==> config.mk <==
export PLATFORM = ihp-sg13g2
export DESIGN_NAME = ov7670_cfg_seq
export DESIGN_NICKNAME = d
export VERILOG_FILES = /design/src/rtl/ov7670_cfg_pkg.sv /design/src/rtl/ov7670_cfg_seq.sv
export SDC_FILE = /design/constraint.sdc
export NUM_CORES = 1
export LEC_CHECK = 0
export BUFFER_PORTS_ARGS = -buffer_cell sg13g2_buf_2
export CAP_MARGIN = 20
export CORE_UTILIZATION = 50
export CTS_CLUSTER_DIAMETER = 60
export DETAILED_ROUTE_END_ITERATION = 10
export HOLD_SLACK_MARGIN = 0.15
export PLACE_DENSITY = 0.7
export SYNTH_ARGS = -nofsm -noshare
export SYNTH_HDL_FRONTEND = slang
export SYNTH_SLANG_ARGS = --single-unit
==> constraint.sdc <==
create_clock -name clk -period 3.8 [get_ports clk]
set_input_delay 0.38 -clock clk [delete_from_list [all_inputs] [get_ports clk]]
set_output_delay 0.38 -clock clk [all_outputs]
set_load 0.01 [all_outputs]
==> src/rtl/ov7670_cfg_pkg.sv <==
// OV7670 configuration sequencer: shared types, states and register table.
// Entry 0 soft-resets the sensor; the rest set up RGB565 QVGA output.
package ov7670_cfg_pkg;

  typedef struct packed {
    logic [7:0]  addr;
    logic [7:0]  data;
    logic [31:0] delay;
  } cfg_entry_t;

  localparam int CFG_ROM_DEPTH = 64;
  localparam int IDX_W = $clog2(CFG_ROM_DEPTH);

  typedef enum logic [3:0] {
    IDLE,
    LOAD,
    WAIT_RDY,
    ISSUE,
    WAIT_ACK,
    WAIT_FIN,
    NEXT,
    SETTLE,
    START_PXL,
    DONE,
    ERR
  } cfg_state_t;

  localparam logic [31:0] RST_DLY = 32'd1_000_000;
  localparam logic [31:0] WR_DLY  = 32'd1_000;

  localparam cfg_entry_t CFG_ROM [CFG_ROM_DEPTH] = '{
    '{8'h12, 8'h80, RST_DLY},
    '{8'h12, 8'h14, WR_DLY},
    '{8'h40, 8'hD0, WR_DLY},
    '{8'h11, 8'h01, WR_DLY},
    '{8'h0C, 8'h04, WR_DLY},
    '{8'h3E, 8'h19, WR_DLY},
    '{8'h70, 8'h3A, WR_DLY},
    '{8'h71, 8'h35, WR_DLY},
    '{8'h72, 8'h11, WR_DLY},
    '{8'h73, 8'hF1, WR_DLY},
    '{8'hA2, 8'h02, WR_DLY},
    '{8'h8C, 8'h00, WR_DLY},
    '{8'h04, 8'h00, WR_DLY},
    '{8'h14, 8'h38, WR_DLY},
    '{8'h4F, 8'hB3, WR_DLY},
    '{8'h50, 8'hB3, WR_DLY},
    '{8'h51, 8'h00, WR_DLY},
    '{8'h52, 8'h3D, WR_DLY},
    '{8'h53, 8'hA7, WR_DLY},
    '{8'h54, 8'hE4, WR_DLY},
    '{8'h58, 8'h9E, WR_DLY},
    '{8'h3D, 8'hC0, WR_DLY},
    '{8'h17, 8'h16, WR_DLY},
    '{8'h18, 8'h04, WR_DLY},
    '{8'h32, 8'h24, WR_DLY},
    '{8'h19, 8'h02, WR_DLY},
    '{8'h1A, 8'h7A, WR_DLY},
    '{8'h03, 8'h0A, WR_DLY},
    '{8'h0F, 8'h41, WR_DLY},
    '{8'h1E, 8'h00, WR_DLY},
    '{8'h33, 8'h0B, WR_DLY},
    '{8'h3C, 8'h78, WR_DLY},
    '{8'h69, 8'h00, WR_DLY},
    '{8'h74, 8'h00, WR_DLY},
    '{8'hB0, 8'h84, WR_DLY},
    '{8'hB1, 8'h0C, WR_DLY},
    '{8'hB2, 8'h0E, WR_DLY},
    '{8'hB3, 8'h80, WR_DLY},
    '{8'h7A, 8'h20, WR_DLY},
    '{8'h7B, 8'h10, WR_DLY},
    '{8'h7C, 8'h1E, WR_DLY},
    '{8'h7D, 8'h35, WR_DLY},
    '{8'h7E, 8'h5A, WR_DLY},
    '{8'h7F, 8'h69, WR_DLY},
    '{8'h80, 8'h76, WR_DLY},
    '{8'h81, 8'h80, WR_DLY},
    '{8'h82, 8'h88, WR_DLY},
    '{8'h83, 8'h8F, WR_DLY},
    '{8'h84, 8'h96, WR_DLY},
    '{8'h85, 8'hA3, WR_DLY},
    '{8'h86, 8'hAF, WR_DLY},
    '{8'h87, 8'hC4, WR_DLY},
    '{8'h88, 8'hD7, WR_DLY},
    '{8'h89, 8'hE8, WR_DLY},
    '{8'h13, 8'hE0, WR_DLY},
    '{8'h00, 8'h00, WR_DLY},
    '{8'h10, 8'h00, WR_DLY},
    '{8'h0D, 8'h40, WR_DLY},
    '{8'h14, 8'h18, WR_DLY},
    '{8'hA5, 8'h05, WR_DLY},
    '{8'hAB, 8'h07, WR_DLY},
    '{8'h24, 8'h95, WR_DLY},
    '{8'h25, 8'h33, WR_DLY},
    '{8'h13, 8'hE7, WR_DLY}
  };

endpackage

==> src/rtl/ov7670_cfg_seq.sv <==
// Walks the OV7670 register table through the I2C wrapper handshake,
// then waits a settle interval and fires one pixel-capture start pulse.
module ov7670_cfg_seq
  import ov7670_cfg_pkg::*;
#(
  parameter int NUM_REGS      = 64,
  parameter int SETTLE_CYCLES = 30_000_000,
  parameter int ACK_TIMEOUT   = 1_000_000
) (
  input  logic        clk,
  input  logic        resetn,
  input  logic        cfg_start_i,
  input  logic        i2c_ready_i,
  output logic        i2c_start_en_o,
  output logic [7:0]  i2c_addr_o,
  output logic [7:0]  i2c_data_o,
  output logic [31:0] delay_o,
  output logic        pxl_start_en_o,
  output logic        cfg_busy_o,
  output logic        cfg_done_o,
  output logic        cfg_err_o,
  output logic [5:0]  reg_idx_o
);

  localparam logic [31:0] TMO_LAST = 32'(ACK_TIMEOUT - 1);
  localparam logic [31:0] SET_LAST = 32'(SETTLE_CYCLES - 1);
  localparam logic [IDX_W-1:0] IDX_LAST = IDX_W'(NUM_REGS - 1);

  cfg_state_t       state;
  cfg_state_t       state_n;
  logic [IDX_W-1:0] idx;
  logic [31:0]      tmo_cnt;
  logic [31:0]      set_cnt;
  cfg_entry_t       ent;
  logic             waiting;
  logic             tmo_hit;
  logic             entering;

  assign waiting = (state == WAIT_RDY) ||
                   (state == WAIT_ACK) ||
                   (state == WAIT_FIN);
  assign tmo_hit  = (tmo_cnt == TMO_LAST);
  assign entering = (state_n != state);

  always_ff @(posedge clk or negedge resetn) begin
    if (!resetn) begin
      state <= IDLE;
    end else begin
      state <= state_n;
    end
  end

  always_comb begin
    state_n        = state;
    i2c_start_en_o = 1'b0;
    pxl_start_en_o = 1'b0;
    cfg_busy_o     = 1'b1;
    cfg_done_o     = 1'b0;
    cfg_err_o      = 1'b0;
    unique case (state)
      IDLE, DONE, ERR: begin
        cfg_busy_o = 1'b0;
        cfg_done_o = (state == DONE);
        cfg_err_o  = (state == ERR);
        if (cfg_start_i) state_n = LOAD;
      end
      LOAD: state_n = WAIT_RDY;
      WAIT_RDY: begin
        if (i2c_ready_i) state_n = ISSUE;
        else if (tmo_hit) state_n = ERR;
      end
      ISSUE: begin
        i2c_start_en_o = 1'b1;
        state_n = WAIT_ACK;
      end
      WAIT_ACK: begin
        if (!i2c_ready_i) state_n = WAIT_FIN;
        else if (tmo_hit) state_n = ERR;
      end
      WAIT_FIN: begin
        if (i2c_ready_i) state_n = NEXT;
        else if (tmo_hit) state_n = ERR;
      end
      NEXT: begin
        if (idx != IDX_LAST) state_n = LOAD;
        else if (SETTLE_CYCLES == 0) state_n = START_PXL;
        else state_n = SETTLE;
      end
      SETTLE: begin
        if (set_cnt == SET_LAST) state_n = START_PXL;
      end
      START_PXL: begin
        pxl_start_en_o = 1'b1;
        state_n = DONE;
      end
      default: state_n = IDLE;
    endcase
  end

  // Both counters restart on every state change and saturate, never wrap.
  always_ff @(posedge clk or negedge resetn) begin
    if (!resetn) begin
      tmo_cnt <= '0;
      set_cnt <= '0;
    end else begin
      if (entering) tmo_cnt <= '0;
      else if (waiting && tmo_cnt != '1) tmo_cnt <= tmo_cnt + 32'd1;
      if (entering) set_cnt <= '0;
      else if (state == SETTLE && set_cnt != '1)
        set_cnt <= set_cnt + 32'd1;
    end
  end

  always_ff @(posedge clk or negedge resetn) begin
    if (!resetn) begin
      idx <= '0;
      ent <= '0;
    end else begin
      if (state_n == LOAD && state != NEXT) idx <= '0;
      else if (state == NEXT && idx != IDX_LAST) idx <= idx + 1'b1;
      if (state == LOAD) ent <= CFG_ROM[idx];
    end
  end

  assign i2c_addr_o = ent.addr;
  assign i2c_data_o = ent.data;
  assign delay_o    = ent.delay;
  assign reg_idx_o  = 6'(idx);

endmodule
# [After elaboration in Yosys (flattened, before gate mapping)]
# Memories as Yosys holds them, arrays and structs flattened. A register that Yosys moved wholly into a read port is not among the register bits.
# Index checks and enable logic that the tools add are counted.
[classes] n_bitwise=1 muxes=19 add_sub_neg=3 n_reduce_logical=12 n_eq_ne=18
[ops] cell="2-to-1 mux 32 bit" count=4
[ops] cell="adder 32 x 1 -> 32 bit, second input constant" count=2
[ops] cell="inequality test 32 bit, second input constant" count=2
[ops] cell="case mux 4 bit (9 select lines)" count=1
[ops] cell="== test 32 x 20 -> 1 bit, second input constant" count=1
[ops] cell="== test 32 x 25 -> 1 bit, second input constant" count=1
[ops] cell="2-to-1 mux 4 bit" count=6
[ops] cell="== test 4 x 3 -> 1 bit, second input constant" count=4
[ops] cell="== test 4 bit, second input constant" count=3
[ops] cell="2-to-1 mux 6 bit" count=2
[ops] cell="== test 4 x 1 -> 1 bit, second input constant" count=2
[ops] cell="== test 4 x 2 -> 1 bit, second input constant" count=2
[ops] cell="NOT 6 -> 7 bit" count=1
[ops] cell="adder 6 x 1 -> 6 bit, second input constant" count=1
[ops] cell="inequality test 6 bit, second input constant" count=1
[ops] cell="nonzero test 2 bit" count=3
[ops] cell="2-to-1 mux 1 bit" count=5
[ops] cell="logical AND 1 bit" count=4
[ops] cell="zero test 4 bit" count=1
[ops] cell="inequality test 4 x 3 -> 1 bit, second input constant" count=1
[ops] cell="inequality test 4 bit" count=1
[ops] cell="2-to-1 mux 3 bit" count=1
[ops] cell="OR reduction 3 bit" count=1
[ops] cell="logical OR 1 bit" count=2
[ops] cell="zero test 1 bit" count=1
[word_totals] mem_count=1 out_inout_bits=59 inputBits=4 ff_bits=74 word_cells=58 romBits=3072
[memory_table] name="(name not given)" words=64 word_bits=48 rd=1 rd_clocked_by_memory_dff=1 wr=0 line_no="ov7670_cfg_seq.sv:121" source="if (state == LOAD) ent <= CFG_ROM[idx];"

# [Depth between registers and ports, before layout]
# Gate-level depths: netlist (run 1).
[logic_depth] depth_word=7 ltp_mapped=10 ltp_nobuf=7

# [Least setup slack after synthesis (run 1)]
# No wires, ideal clock.
[synth_timing] path_kind="register to register" startpoint="reg set_cnt[0]" endpoint="reg set_cnt[4]" required_ns=3.675 slack_ns=2.298 setup_ns=0.125 arrival_ns=1.376 period_less_slack_ns=1.502 stages_incl_launch_ff=10 path_buffers=2 path_cell_list="dfrbpq_1 nand4_1 nor3_2 nand4_1 a221oi_1 and2_1 or3_2 buf_8 buf_8 a21oi_1"
[synth_between] elab_chain_len=5 elab_cells_between_ends=10 classes_between="add/sub: 1; eq/ne: 3; mux: 4; reduce/logical: 2"
[synth_lines] element="start, declared" line_no="ov7670_cfg_seq.sv:33" source="logic [31:0] set_cnt;"
[synth_lines] element="start signal, assigned" line_no="ov7670_cfg_seq.sv:110" source="set_cnt <= set_cnt + 32'd1;"
[synth_lines] element="branches (longest 5 deep; another with adder 32 x 1 -> 32 bit)"
# Several ways; the timed one is not identified. The select of a mux whose other input is x is not followed.
# A chain may end at the register's enable or synchronous reset.

# [Worst setup path in the final report (run 1)]
[layout_timing] startpoint="reg tmo_cnt[4]" endpoint="reg set_cnt[1]"
[layout_between] elab_chain_len=6 elab_cells_between_ends=9 classes_between="eq/ne: 2; mux: 6; reduce/logical: 1"
[layout_lines] element="start, declared" line_no="ov7670_cfg_seq.sv:32" source="logic [31:0] tmo_cnt;"
[layout_lines] element="start signal, assigned" line_no="ov7670_cfg_seq.sv:107" source="else if (waiting && tmo_cnt != '1) tmo_cnt <= tmo_cnt + 32'd1;"
[layout_lines] element="== test 32 x 20 -> 1 bit (*)" line_no="ov7670_cfg_seq.sv:42" source="assign tmo_hit = (tmo_cnt == TMO_LAST);"
[layout_lines] element="2-to-1 mux 4 bit (*)" line_no="ov7670_cfg_seq.sv:70, ov7670_cfg_seq.sv:78, ov7670_cfg_seq.sv:82"
[layout_lines] element="2-to-1 mux 4 bit (on tied branches)" line_no="ov7670_cfg_seq.sv:81, ov7670_cfg_seq.sv:69, ov7670_cfg_seq.sv:77"
[layout_lines] element="case mux 4 bit (9 select lines) (*)" line_no="ov7670_cfg_seq.sv:60" source="unique case (state)"
[layout_lines] element="inequality test 4 bit (*)" line_no="ov7670_cfg_seq.sv:43" source="assign entering = (state_n != state);"
[layout_lines] element="2-to-1 mux 32 bit or nonzero test 2 bit (tied branches)"
# Mark *: on every way between the ends. The rest lies on a longest branch, timed or not.

==> impl_metrics.yaml, run 1 <==
outcome:
  run_status: "finished, violations left"
  violations: "max-fanout violations"
finish:
  drive_above_1_share_pct: 7.91
  area.sequential_um2: 4560
  finalInstanceArea_um2: 12500
  final_util_pct: 56.1
  fillers: 1266
  nets: 888
  syn_to_final_growth_pct: 8.77
  multi_input_area_um2: 5990
  antenna_cells: 0
grt:
  grt-ovfl-total: 0
  grt_pass1_vias: 5813
  antenna_found_initial: 0
  grt_pass1_wl_um: 36600
  track_usage_pct: 8.80
  grt_max_degree: 17
cts:
  path_clk_slew_ns: 0.03
  cts.sinks: 93
  cts_buffers: 17
  post_cts.repair.setup_buffers: 0
  htreeDepth: 4
  ctsResizeCount: 0
  clock_path_buffers: 2
  clock_latency_ns: 0.30
  cts_root_buffer: "buf_8"
  cts_tree: "done"
  ctsHoldBuffers: 0
power:
  total_power_uw: 3660
  comb_power_share_pct: 32.1
  pwr-share-clk_pct: 25.1
  p_leak_uw: 0.668
  swShare_pct: 30.8
  p_int_uw: 2530
  seqPwrFrac_pct: 42.7
  peakVddDrop_uv: 2710
  p_sw_uw: 1130
  powerDensity_nw_per_um2: 293
synthesis:
  ys_warn_count: 1
  synth_cells: 821
  syn_area_um2: 11500
  synth-seq-area-share_pct: 39.6
  yosysUniqueCellTypes: 36
  yosys_register_bits: 93
  avgSynthCellArea_um2: 14.0
timing:
  maxSlewViolCount: 0
  fin_tns_setup_ns: 0
  drv_fanout: 1
  worst_pin_slew_ns: 0.344
  fmax_mhz: 475
  hold_viol: 0
  hold_slack_ns: 0.282
  rsz0062_at_grt: "no"
  setup_viol: 0
  finalCriticalPeriod_ns: 2.11
  max-slew-margin-rel_pct: 86.3
  post-route-period-util_pct: 55.5
  finClkSkew_ns: 0.00774
floorplan:
  num_tap_cells: 0
  fp.dieArea_um2: 34800
  start_util_pct: 51.6
  core_um2: 22300
  pin_count: 63
  die_y_um: 187
  fp-row-count: 39
  die_x_um: 187
setup_path:
  critPathKind: "flip-flop to flip-flop"
  required_ns: 3.98
  end_kind: "flip-flop"
  cp_num_buf_inv: 3
  max_stage_delay_ns: 0.26
  reg2regPathDepth: 10
  start_kind: "flip-flop"
  cp_cell_sequence: "nand4_1 -> or2_2 -> or4_1 -> a221oi_1 -> and2_1 -> or3_2 -> buf_1 -> buf_1 -> buf_1 -> nor2_1"
  cp_slowest_cell: "nand4_1"
  crit_family: "simple AND/OR/NAND/NOR gates"
  path_max_fanout: 8
  crit_arrival_ns: 2.28
  cp_num_cells: 10
  r2r_slack_ns: 1.69
  path_common_cell: "buf_1"
placed_design:
  port_buffers: 41
  placedInstanceArea_um2: 11700
  post-dp-hpwl_um: 17800
  place_congestion: 0.536
detailed_routing:
  drtIter0Drc: 419
  drc: 0
  via_per_inst: 6.82
  wl_per_cell_um: 25.7
  antenna_left: 0
  firstDrtPassIters: 5
  vias: 6039
  routed_wl_um: 22700
hold_path:
  worstHoldPathType: "flip-flop to flip-flop"
  min_delay_path_depth: 2
run:
  drv_cap: 0
-- final timing paths --
path	from	endpoint
min in group asynchronous	resetn	tmo_cnt[3]
min reg2reg	i2c_data_o[7]	i2c_data_o[7]
max in group asynchronous	resetn	delay_o[19]
max	tmo_cnt[4]	set_cnt[1]
min	i2c_data_o[7]	i2c_data_o[7]
max reg2reg	tmo_cnt[4]	set_cnt[1]
-- power groups by stage --
stage	Sequential (µW)	Combinational (µW)	Clock, µW
6_report	1560	1180	921
5_1_grt	1580	1300	972
2_1_floorplan	1560	928	0
4_1_cts	1560	1160	935
3_3_place_gp	1570	1130	0
3_5_place_dp	1570	1150	0
-- placed cells by master (no fill, tap or decap), types with 2 or more instances in the layout --
| cell | count |
|---|---|
| a21o_1 | 13 |
| inv_1 | 21 |
| nor2_2 | 2 |
| nor2_1 | 122 |
| nor3_1 | 19 |
| or3_1 | 7 |
| o21ai_1 | 72 |
| nand3_1 | 44 |
| tielo | 21 |
| a221oi_1 | 13 |
| and2_1 | 17 |
| buf_2 | 42 |
| nor4_1 | 15 |
| xnor2_1 | 15 |
| and3_1 | 5 |
| nor2b_1 | 17 |
| buf_1 | 78 |
| a21oi_1 | 41 |
| a22oi_1 | 20 |
| mux2_1 | 4 |
| dfrbpq_1 | 93 |
| nor3_2 | 3 |
| nand2_1 | 68 |
| nand4_1 | 27 |
| nor4_2 | 2 |
| or4_1 | 2 |
| buf_16 | 16 |
| nand3b_1 | 2 |
| xor2_1 | 45 |
| and4_1 | 10 |
| nand2b_1 | 22 |
| or2_1 | 2 |
-- synthesized netlist by cell type (all sizes together) --
master / n / area share (%)
a21o: 13 / 1.4
a21oi: 41 / 3.2
a221oi: 13 / 1.6
a22oi: 20 / 1.9
and2: 17 / 1.3
and3: 5 / 0.55
and4: 11 / 1.4
buf: 96 / 7.4
dfrbpq: 93 / 40
inv: 18 / 0.85
mux2: 4 / 0.63
nand2: 69 / 4.4
nand2b: 22 / 1.7
nand3: 44 / 3.5
nand3b: 2 / 0.22
nand4: 27 / 2.6
nor2: 124 / 7.9
nor2b: 17 / 1.3
nor3: 22 / 1.9
nor4: 17 / 1.8
o21ai: 72 / 5.7
or2: 3 / 0.25
or3: 8 / 0.90
or4: 2 / 0.25
tielo: 1 / 0.063
xnor2: 15 / 1.9
xor2: 45 / 5.7
-- cells by family after synthesis --
| group | Yosys count | share of synthesized area (%) |
|---|---|---|
| mux | 4 | 0.631 |
| flops | 93 | 39.6 |
| compound gates | 159 | 13.9 |
| xor+xnor | 60 | 7.57 |
| other cells | 1 | 0.0631 |
| buf+inv | 114 | 8.23 |
| simple gates | 390 | 30.0 |
-- layer usage --
| layer | share of wire, % | global-route usage (%) | routed length (µm) |
|---|---|---|---|
| Metal2 | 50 | 22.5 | 11400 |
| Metal3 | 44 | 13.6 | 10000 |
| Metal4 | 5.6 | 0.0901 | 1270 |
| Metal5 | 0.022 | 0 | 5 |
-- layout make-up --
class | count | share of cell area (%)
repair buffers | 120 | 7.57
flip-flops and latches | 93 | 36.4
tie cells | 21 | 1.22
clock inverters | 3 | 0.131
inverters | 18 | 0.783
clock buffers | 17 | 5.99
multi-input cells | 613 | 47.9
-- worst reg2reg max path: stages (launching register included) --
cell      delay (ns)
dfrbpq_1        0.20
nand4_1         0.26
or2_2           0.22
or4_1           0.22
a221oi_1        0.22
and2_1          0.15
or3_2           0.11
buf_1           0.13
buf_1           0.20
buf_1           0.20
nor2_1          0.07
-- registers in the layout (all words and copies together) (netlist names) --
name	cells
delay_o	3
i2c_data_o	8
i2c_addr_o	8
tmo_cnt	32
set_cnt	32
state	4
reg_idx_o	6
-- stage by stage --
step / instances / worst slack [ns]
floorplan: 841 / 2.30
global placement: 865 / 1.83
detailed placement: 865 / 1.72
CTS: 885 / 1.72
global route: 885 / 1.48
finish: 885 / 1.69
Power figures use the tool's default switching activity.
==> inputs of run 2 (changes only) <==
- PLACE_DENSITY: 0.7 -> 0.73
- clock period: 3.8 -> 1.7 ns (I/O delays scaled with it)
==> run 2 against run 1 <==
The flow still finishes with violations (max-fanout violations). Die area unchanged. Via count rose by 4.0%. Non-clock buffer count rose by 52. Count of clock-buffer cells in the layout unchanged. Cell area rose by 5.1%. Register-to-register slack worse by 1.6 ns. Critical path depth grew 1. Clock power grew 120%. Flip-flop and latch count unchanged. Combinational power rose to 2.5 times the previous value. Cell count grew 5.9%. Fmax up 27%.
==> impl_metrics.yaml, run 2 (synthesis results as in run 1) <==
finish:
  antenna_cells: 0
  area.sequential_um2: 4570
  final_util_pct: 59.0
  syn_to_final_growth_pct: 14.4
  reg_top3: "set_cnt x32, tmo_cnt x32"
  final_common_cell: "nor2_1"
  nets: 940
  multi_input_area_um2: 6080
  fillers: 1188
  layout_common_cells: "nor2_1 (121), buf_1 (111), dfrbpq_1 (86)"
  drive_above_1_share_pct: 11.4
detailed_routing:
  via_per_inst: 6.70
  firstDrtPassIters: 5
  antenna_left: 0
  drc: 0
  wl_per_cell_um: 25.8
  wl_metal3_um: 10300
  metal4WireLength_um: 1530
  wl_metal2_um: 12200
  vias: 6280
  drtIter0Drc: 619
  routed_wl_um: 24200
timing:
  finalCriticalPeriod_ns: 1.65
  drv_fanout: 1
  hold_slack_ns: 0.282
  finalWorstSetupSlack_ns: 0.0466
  post-route-period-util_pct: 97.3
  worst_pin_slew_ns: 0.301
  maxSlewViolCount: 0
  finClkSkew_ns: 0.0197
  setup_viol: 0
  hold_viol: 0
  fin_tns_setup_ns: 0
  max-slew-margin-rel_pct: 88.0
  rsz0062_at_grt: "yes"
  fmax_mhz: 605
placed_design:
  post-dp-hpwl_um: 18600
  place_ws_ns: 0.0206
  port_buffers: 41
  place_congestion: 0.522
hold_path:
  min_from: "i2c_addr_o[3]"
  min_delay_path_depth: 2
  worstHoldEndpoint: "i2c_addr_o[3]"
  worstHoldPathType: "flip-flop to flip-flop"
cts:
  path_clk_slew_ns: 0.03
  cts_root_buffer: "buf_8"
  htreeDepth: 4
  cts.sinks: 93
  cts_tree: "done"
  clock_latency_ns: 0.30
  cts_buffers: 17
  clock_path_buffers: 2
floorplan:
  die_x_um: 187
  die_y_um: 187
  start_util_pct: 51.6
  num_tap_cells: 0
  pin_count: 63
  fp.dieArea_um2: 34800
  core_um2: 22300
  fp-row-count: 39
setup_path:
  reg2reg_to: "set_cnt[23]"
  end_kind: "flip-flop"
  start_kind: "flip-flop"
  required_ns: 1.88
  path_max_fanout: 7
  r2r_slack_ns: 0.05
  reg2regPathDepth: 11
  crit_arrival_ns: 1.84
  r2r_start: "set_cnt[1]"
  critPathKind: "flip-flop to flip-flop"
grt:
  track_usage_pct: 9.26
  metal2_usage_pct: 23.4
  use_metal4_pct: 0.489
  grt.busiest_layer: "Metal2"
  grt_pass1_vias: 5930
  grt_max_degree: 17
  antenna_found_initial: 0
  grtUsagemetal3_pct: 14.1
  grt-ovfl-total: 0
  grt_pass1_wl_um: 38000
outcome:
  run_status: "finished, violations left"
  violations: "max-fanout violations"
power:
  powerDensity_nw_per_um2: 649
  total_power_uw: 8540
  p_leak_uw: 0.647
  peakVddDrop_uv: 43100
run:
  drv_cap: 0
[run 2: changes by cell type in the layout (fill, tap and decap cells not counted), moves of 4 or more]
cell,before,now
dfrbpq_1,93,86
buf_1,78,111
buf_2,42,49
nor4_2,2,8
dfrbpq_2,0,7
buf_8,1,8
nor4_1,15,9
buf_4,0,4
[run 2: worst max path at each step]
stage                              end  slack [ns]  cells past startpoint         from
after floorplan             set_cnt[4]        0.20                      9   set_cnt[0]
after global placement     tmo_cnt[19]         0.1                      9   tmo_cnt[4]
after detailed placement    set_cnt[8]        0.02                      9  set_cnt[24]
after CTS                  set_cnt[27]      -0.007                      8   set_cnt[0]
after global routing      reg_idx_o[5]       -0.08                      8   set_cnt[1]
final                      set_cnt[23]        0.05                     11   set_cnt[1]
[run 2: repair_timing]
item / 4_1_cts / 5_1_grt
setup endpoints to repair: 14 / 67
setup buffers: 5 / 17
endpoints found under the hold margin: 1 / 0
pin swaps: 2 / 22
hold buffers: 1 / 0
gates resized for setup: 0 / 32
[run 2: metrics by stage]
stage          area, µm²  cells
4_1_cts            12900    920
3_5_place_dp       12000    894
3_3_place_gp       12000    894
5_1_grt            13200    937
2_1_floorplan      11600    841
6_report           13200    937
[run 2: cell type report]
cell class / count / area share (%)
Clock buffer: 17 / 5.70
Timing Repair Buffer: 172 / 11.3
Tie cell: 21 / 1.16
Sequential cell: 93 / 34.7
Inverter: 18 / 0.745
Clock inverter: 3 / 0.124
Multi-Input combinational cell: 613 / 46.2
[run 2: routing by layer]
| metal | share of wire [%] | up-vias |
|---|---|---|
| Metal1 | - | 3084 |
| Metal3 | 43 | 312 |
| Metal5 | 0.41 | - |
| Metal2 | 51 | 2875 |
| Metal4 | 6.3 | 9 |
[run 2: worst max-delay path, stage by stage, from the launching register on]
cell      delay, ns
dfrbpq_2       0.20
nand4_1        0.18
nor3_2         0.18
buf_2          0.13
buf_8          0.08
nand4_1        0.11
buf_1          0.12
nor3_2         0.17
buf_1          0.13
nand2_1        0.08
xor2_1         0.11
nor2_1         0.05
[run 2: report_power, final]
part           internal (µW)  total (µW)  switching (µW)
logic                   1190        2970            1780
clock network           1410        2070             654
registers               3350        3500             157
==> inputs of run 3 (changes only) <==
- ABC_AREA: unset -> 1
- RECOVER_POWER: unset -> 50
==> run 3 against run 2 <==
The flow finishes with violations (max-fanout violations, negative setup slack). Synthesized area shrank 3.6%. Flip-flop and latch count is the same. Worst setup slack lost 0.46 ns. Core utilization grew 12 points. Critical path depth grew 5. Cell area grew 18%.
==> impl_metrics.yaml, run 3 <==
setup_path:
  critPathKind: "flip-flop to flip-flop"
  required_ns: 1.87
  end_kind: "flip-flop"
  start_kind: "flip-flop"
  crit_arrival_ns: 2.28
  max_stage_delay_ns: 0.19
  cp_slowest_cell: "dfrbpq_2"
  cp_cell_sequence: "nand2_2 -> nor2_2 -> nand4_1 -> nor3_2 -> nand4_1 -> nor3_2 -> nand4_1 -> nor3_2 -> buf_2 -> nand2_2 -> nor2b_2 -> nor2b_2 -> buf_8 -> nand2_2 -> nand2_1 -> a21oi_2"
  path_max_fanout: 6
power:
  powerDensity_nw_per_um2: 780
  peakVddDrop_uv: 43900
  p_leak_uw: 0.506
detailed_routing:
  firstDrtPassIters: 5
  via_per_inst: 6.02
  drc: 0
  routed_wl_um: 28500
  wl_per_cell_um: 22.9
  vias: 7505
  drtIter0Drc: 620
  antenna_left: 0
timing:
  fmax_mhz: 473
  setup_viol: 69
  finalWorstSetupSlack_ns: -0.415
  finClkSkew_ns: 0.00697
  max-slew-margin-rel_pct: 85.1
  drv_fanout: 1
  rsz0062_at_grt: "yes"
  worst_pin_slew_ns: 0.374
  post-route-period-util_pct: 124
  hold_slack_ns: 0.173
  finalCriticalPeriod_ns: 2.12
  maxSlewViolCount: 0
  fin_tns_setup_ns: -18.38
  hold_viol: 0
synthesis:
  yosys_register_bits: 93
  yosysMostFrequentCell: "inv_1"
  ys_warn_count: 1
  ys_top_cells_by_count: "inv_1 (126), nor2_1 (119), nand2_1 (118)"
  syn_area_um2: 11100
  avgSynthCellArea_um2: 12.7
  yosys-top-cells-area: "dfrbpq_1 (41%), nor2_1 (7.8%), nand2_1 (7.7%)"
  synth_cells: 874
  ys.flop_type: "dfrbpq_1"
  yosys.area.top_type: "dfrbpq_1"
  yosysUniqueCellTypes: 33
  synth_top_area_share_pct: 41.1
  synth-seq-area-share_pct: 41.1
floorplan:
  num_tap_cells: 0
  fp-row-count: 39
  die_x_um: 184
  die_y_um: 184
  fp.dieArea_um2: 33800
  start_util_pct: 50.7
  core_um2: 21900
  pin_count: 63
hold_path:
  worstHoldPathType: "input port to flip-flop"
cts:
  path_clk_slew_ns: 0.03
  cts.sinks: 93
  cts_tree: "done"
  clock_path_buffers: 2
  cts_buffers: 17
  htreeDepth: 4
  cts_root_buffer: "buf_8"
  clock_latency_ns: 0.30
placed_design:
  placedInstanceArea_um2: 12900
  port_buffers: 41
  place_congestion: 0.488
  place_ws_ns: -0.274
  place_inst: 1105
  post-dp-hpwl_um: 18600
finish:
  final_common_cell: "buf_1"
  reg_top3: "set_cnt x32, tmo_cnt x32"
  final_cells: 1247
  nets: 1250
  finalInstanceArea_um2: 15600
  fillers: 1028
  drive_above_1_share_pct: 17.8
  syn_to_final_growth_pct: 40.4
  layout_common_cells: "buf_1 (323), inv_1 (123), nor2_1 (93)"
  antenna_cells: 0
outcome:
  violations: "max-fanout violations, negative setup slack"
  run_status: "finished, violations left"
grt:
  grt_max_degree: 17
  track_usage_pct: 11.0
  grt-ovfl-total: 0
  antenna_found_initial: 0
  grt_pass1_wl_um: 43300
  grt_pass1_vias: 6987
run:
  drv_cap: 0
## run 3: worst paths after layout
check | from | end | slack, ns | cells after the start
worst min register to register | i2c_data_o[6] | i2c_data_o[6] | 0.29 | 2
worst min-delay path | i2c_ready_i | state[1] | 0.17 | 3
worst max register to register | tmo_cnt[1] | tmo_cnt[30] | -0.42 | 16
min in group asynchronous | resetn | tmo_cnt[1] | 0.56 | 2
max in group asynchronous | resetn | tmo_cnt[25] | 0.58 | 4
worst max-delay path | tmo_cnt[1] | tmo_cnt[30] | -0.42 | 16
## run 3: area by class of cell
cell class	count	area (µm²)	area share [%]
multi-input cells	597	5770	37.1
flip-flops and latches	93	4570	29.4
repair buffers	387	3560	22.9
clock buffers	17	749	4.82
inverters	129	744	4.78
tie cells	21	152	0.980
clock inverters	3	16.3	0.105
## run 3: cells by family after synthesis
family / synth area share, %
flops: 41.1
simple gates: 31.6
other cells: 0.0655
xor+xnor: 1.70
mux: 0.164
buf+inv: 10.7
compound gates: 14.6
## run 3: power by group
group | switching, µW | total, µW | internal (µW)
Combinational | 3450 | 6550 | 3100
Sequential | 132 | 3500 | 3370
Clock | 676 | 2090 | 1410
## run 3: layer usage
metal / track usage, % / share of wire [%] / routed length, µm / vias to the layer above
Metal5: 0 / 0.37 / 105 / -
Metal4: 0.453 / 9.7 / 2760 / 11
Metal3: 16.2 / 40 / 11300 / 464
Metal2: 28.7 / 50 / 14300 / 3391
Metal1: - / - / - / 3639
## run 3: per-stage QoR
| stage | util [%] | power (µW) |
|---|---|---|
| 2_1_floorplan | - | 6120 |
| 3_3_place_gp | 59.0 | 7830 |
| 3_5_place_dp | 59.0 | 7870 |
| 4_1_cts | 68.2 | 11200 |
| 5_1_grt | 71.2 | 12700 |
| 6_report | 71.2 | 12100 |
## run 3: worst max-delay path, delay by kind of cell, from the launching register on
| family | cells | cell delay (ns) |
|---|---|---|
| AND/OR/NAND/NOR | 13 | 1.47 |
| buffers and inverters | 2 | 0.23 |
| flip-flops | 1 | 0.19 |
| AO/OA/AOI/OAI | 1 | 0.09 |
## run 3: repair_timing
action | CTS | global route
gates resized for setup | 95 | 91
setup buffers | 102 | 32
hold buffers | 1 | 0
hold endpoints to repair | 3 | 0
pin swaps | 40 | 61
setup endpoints to repair | 70 | 70
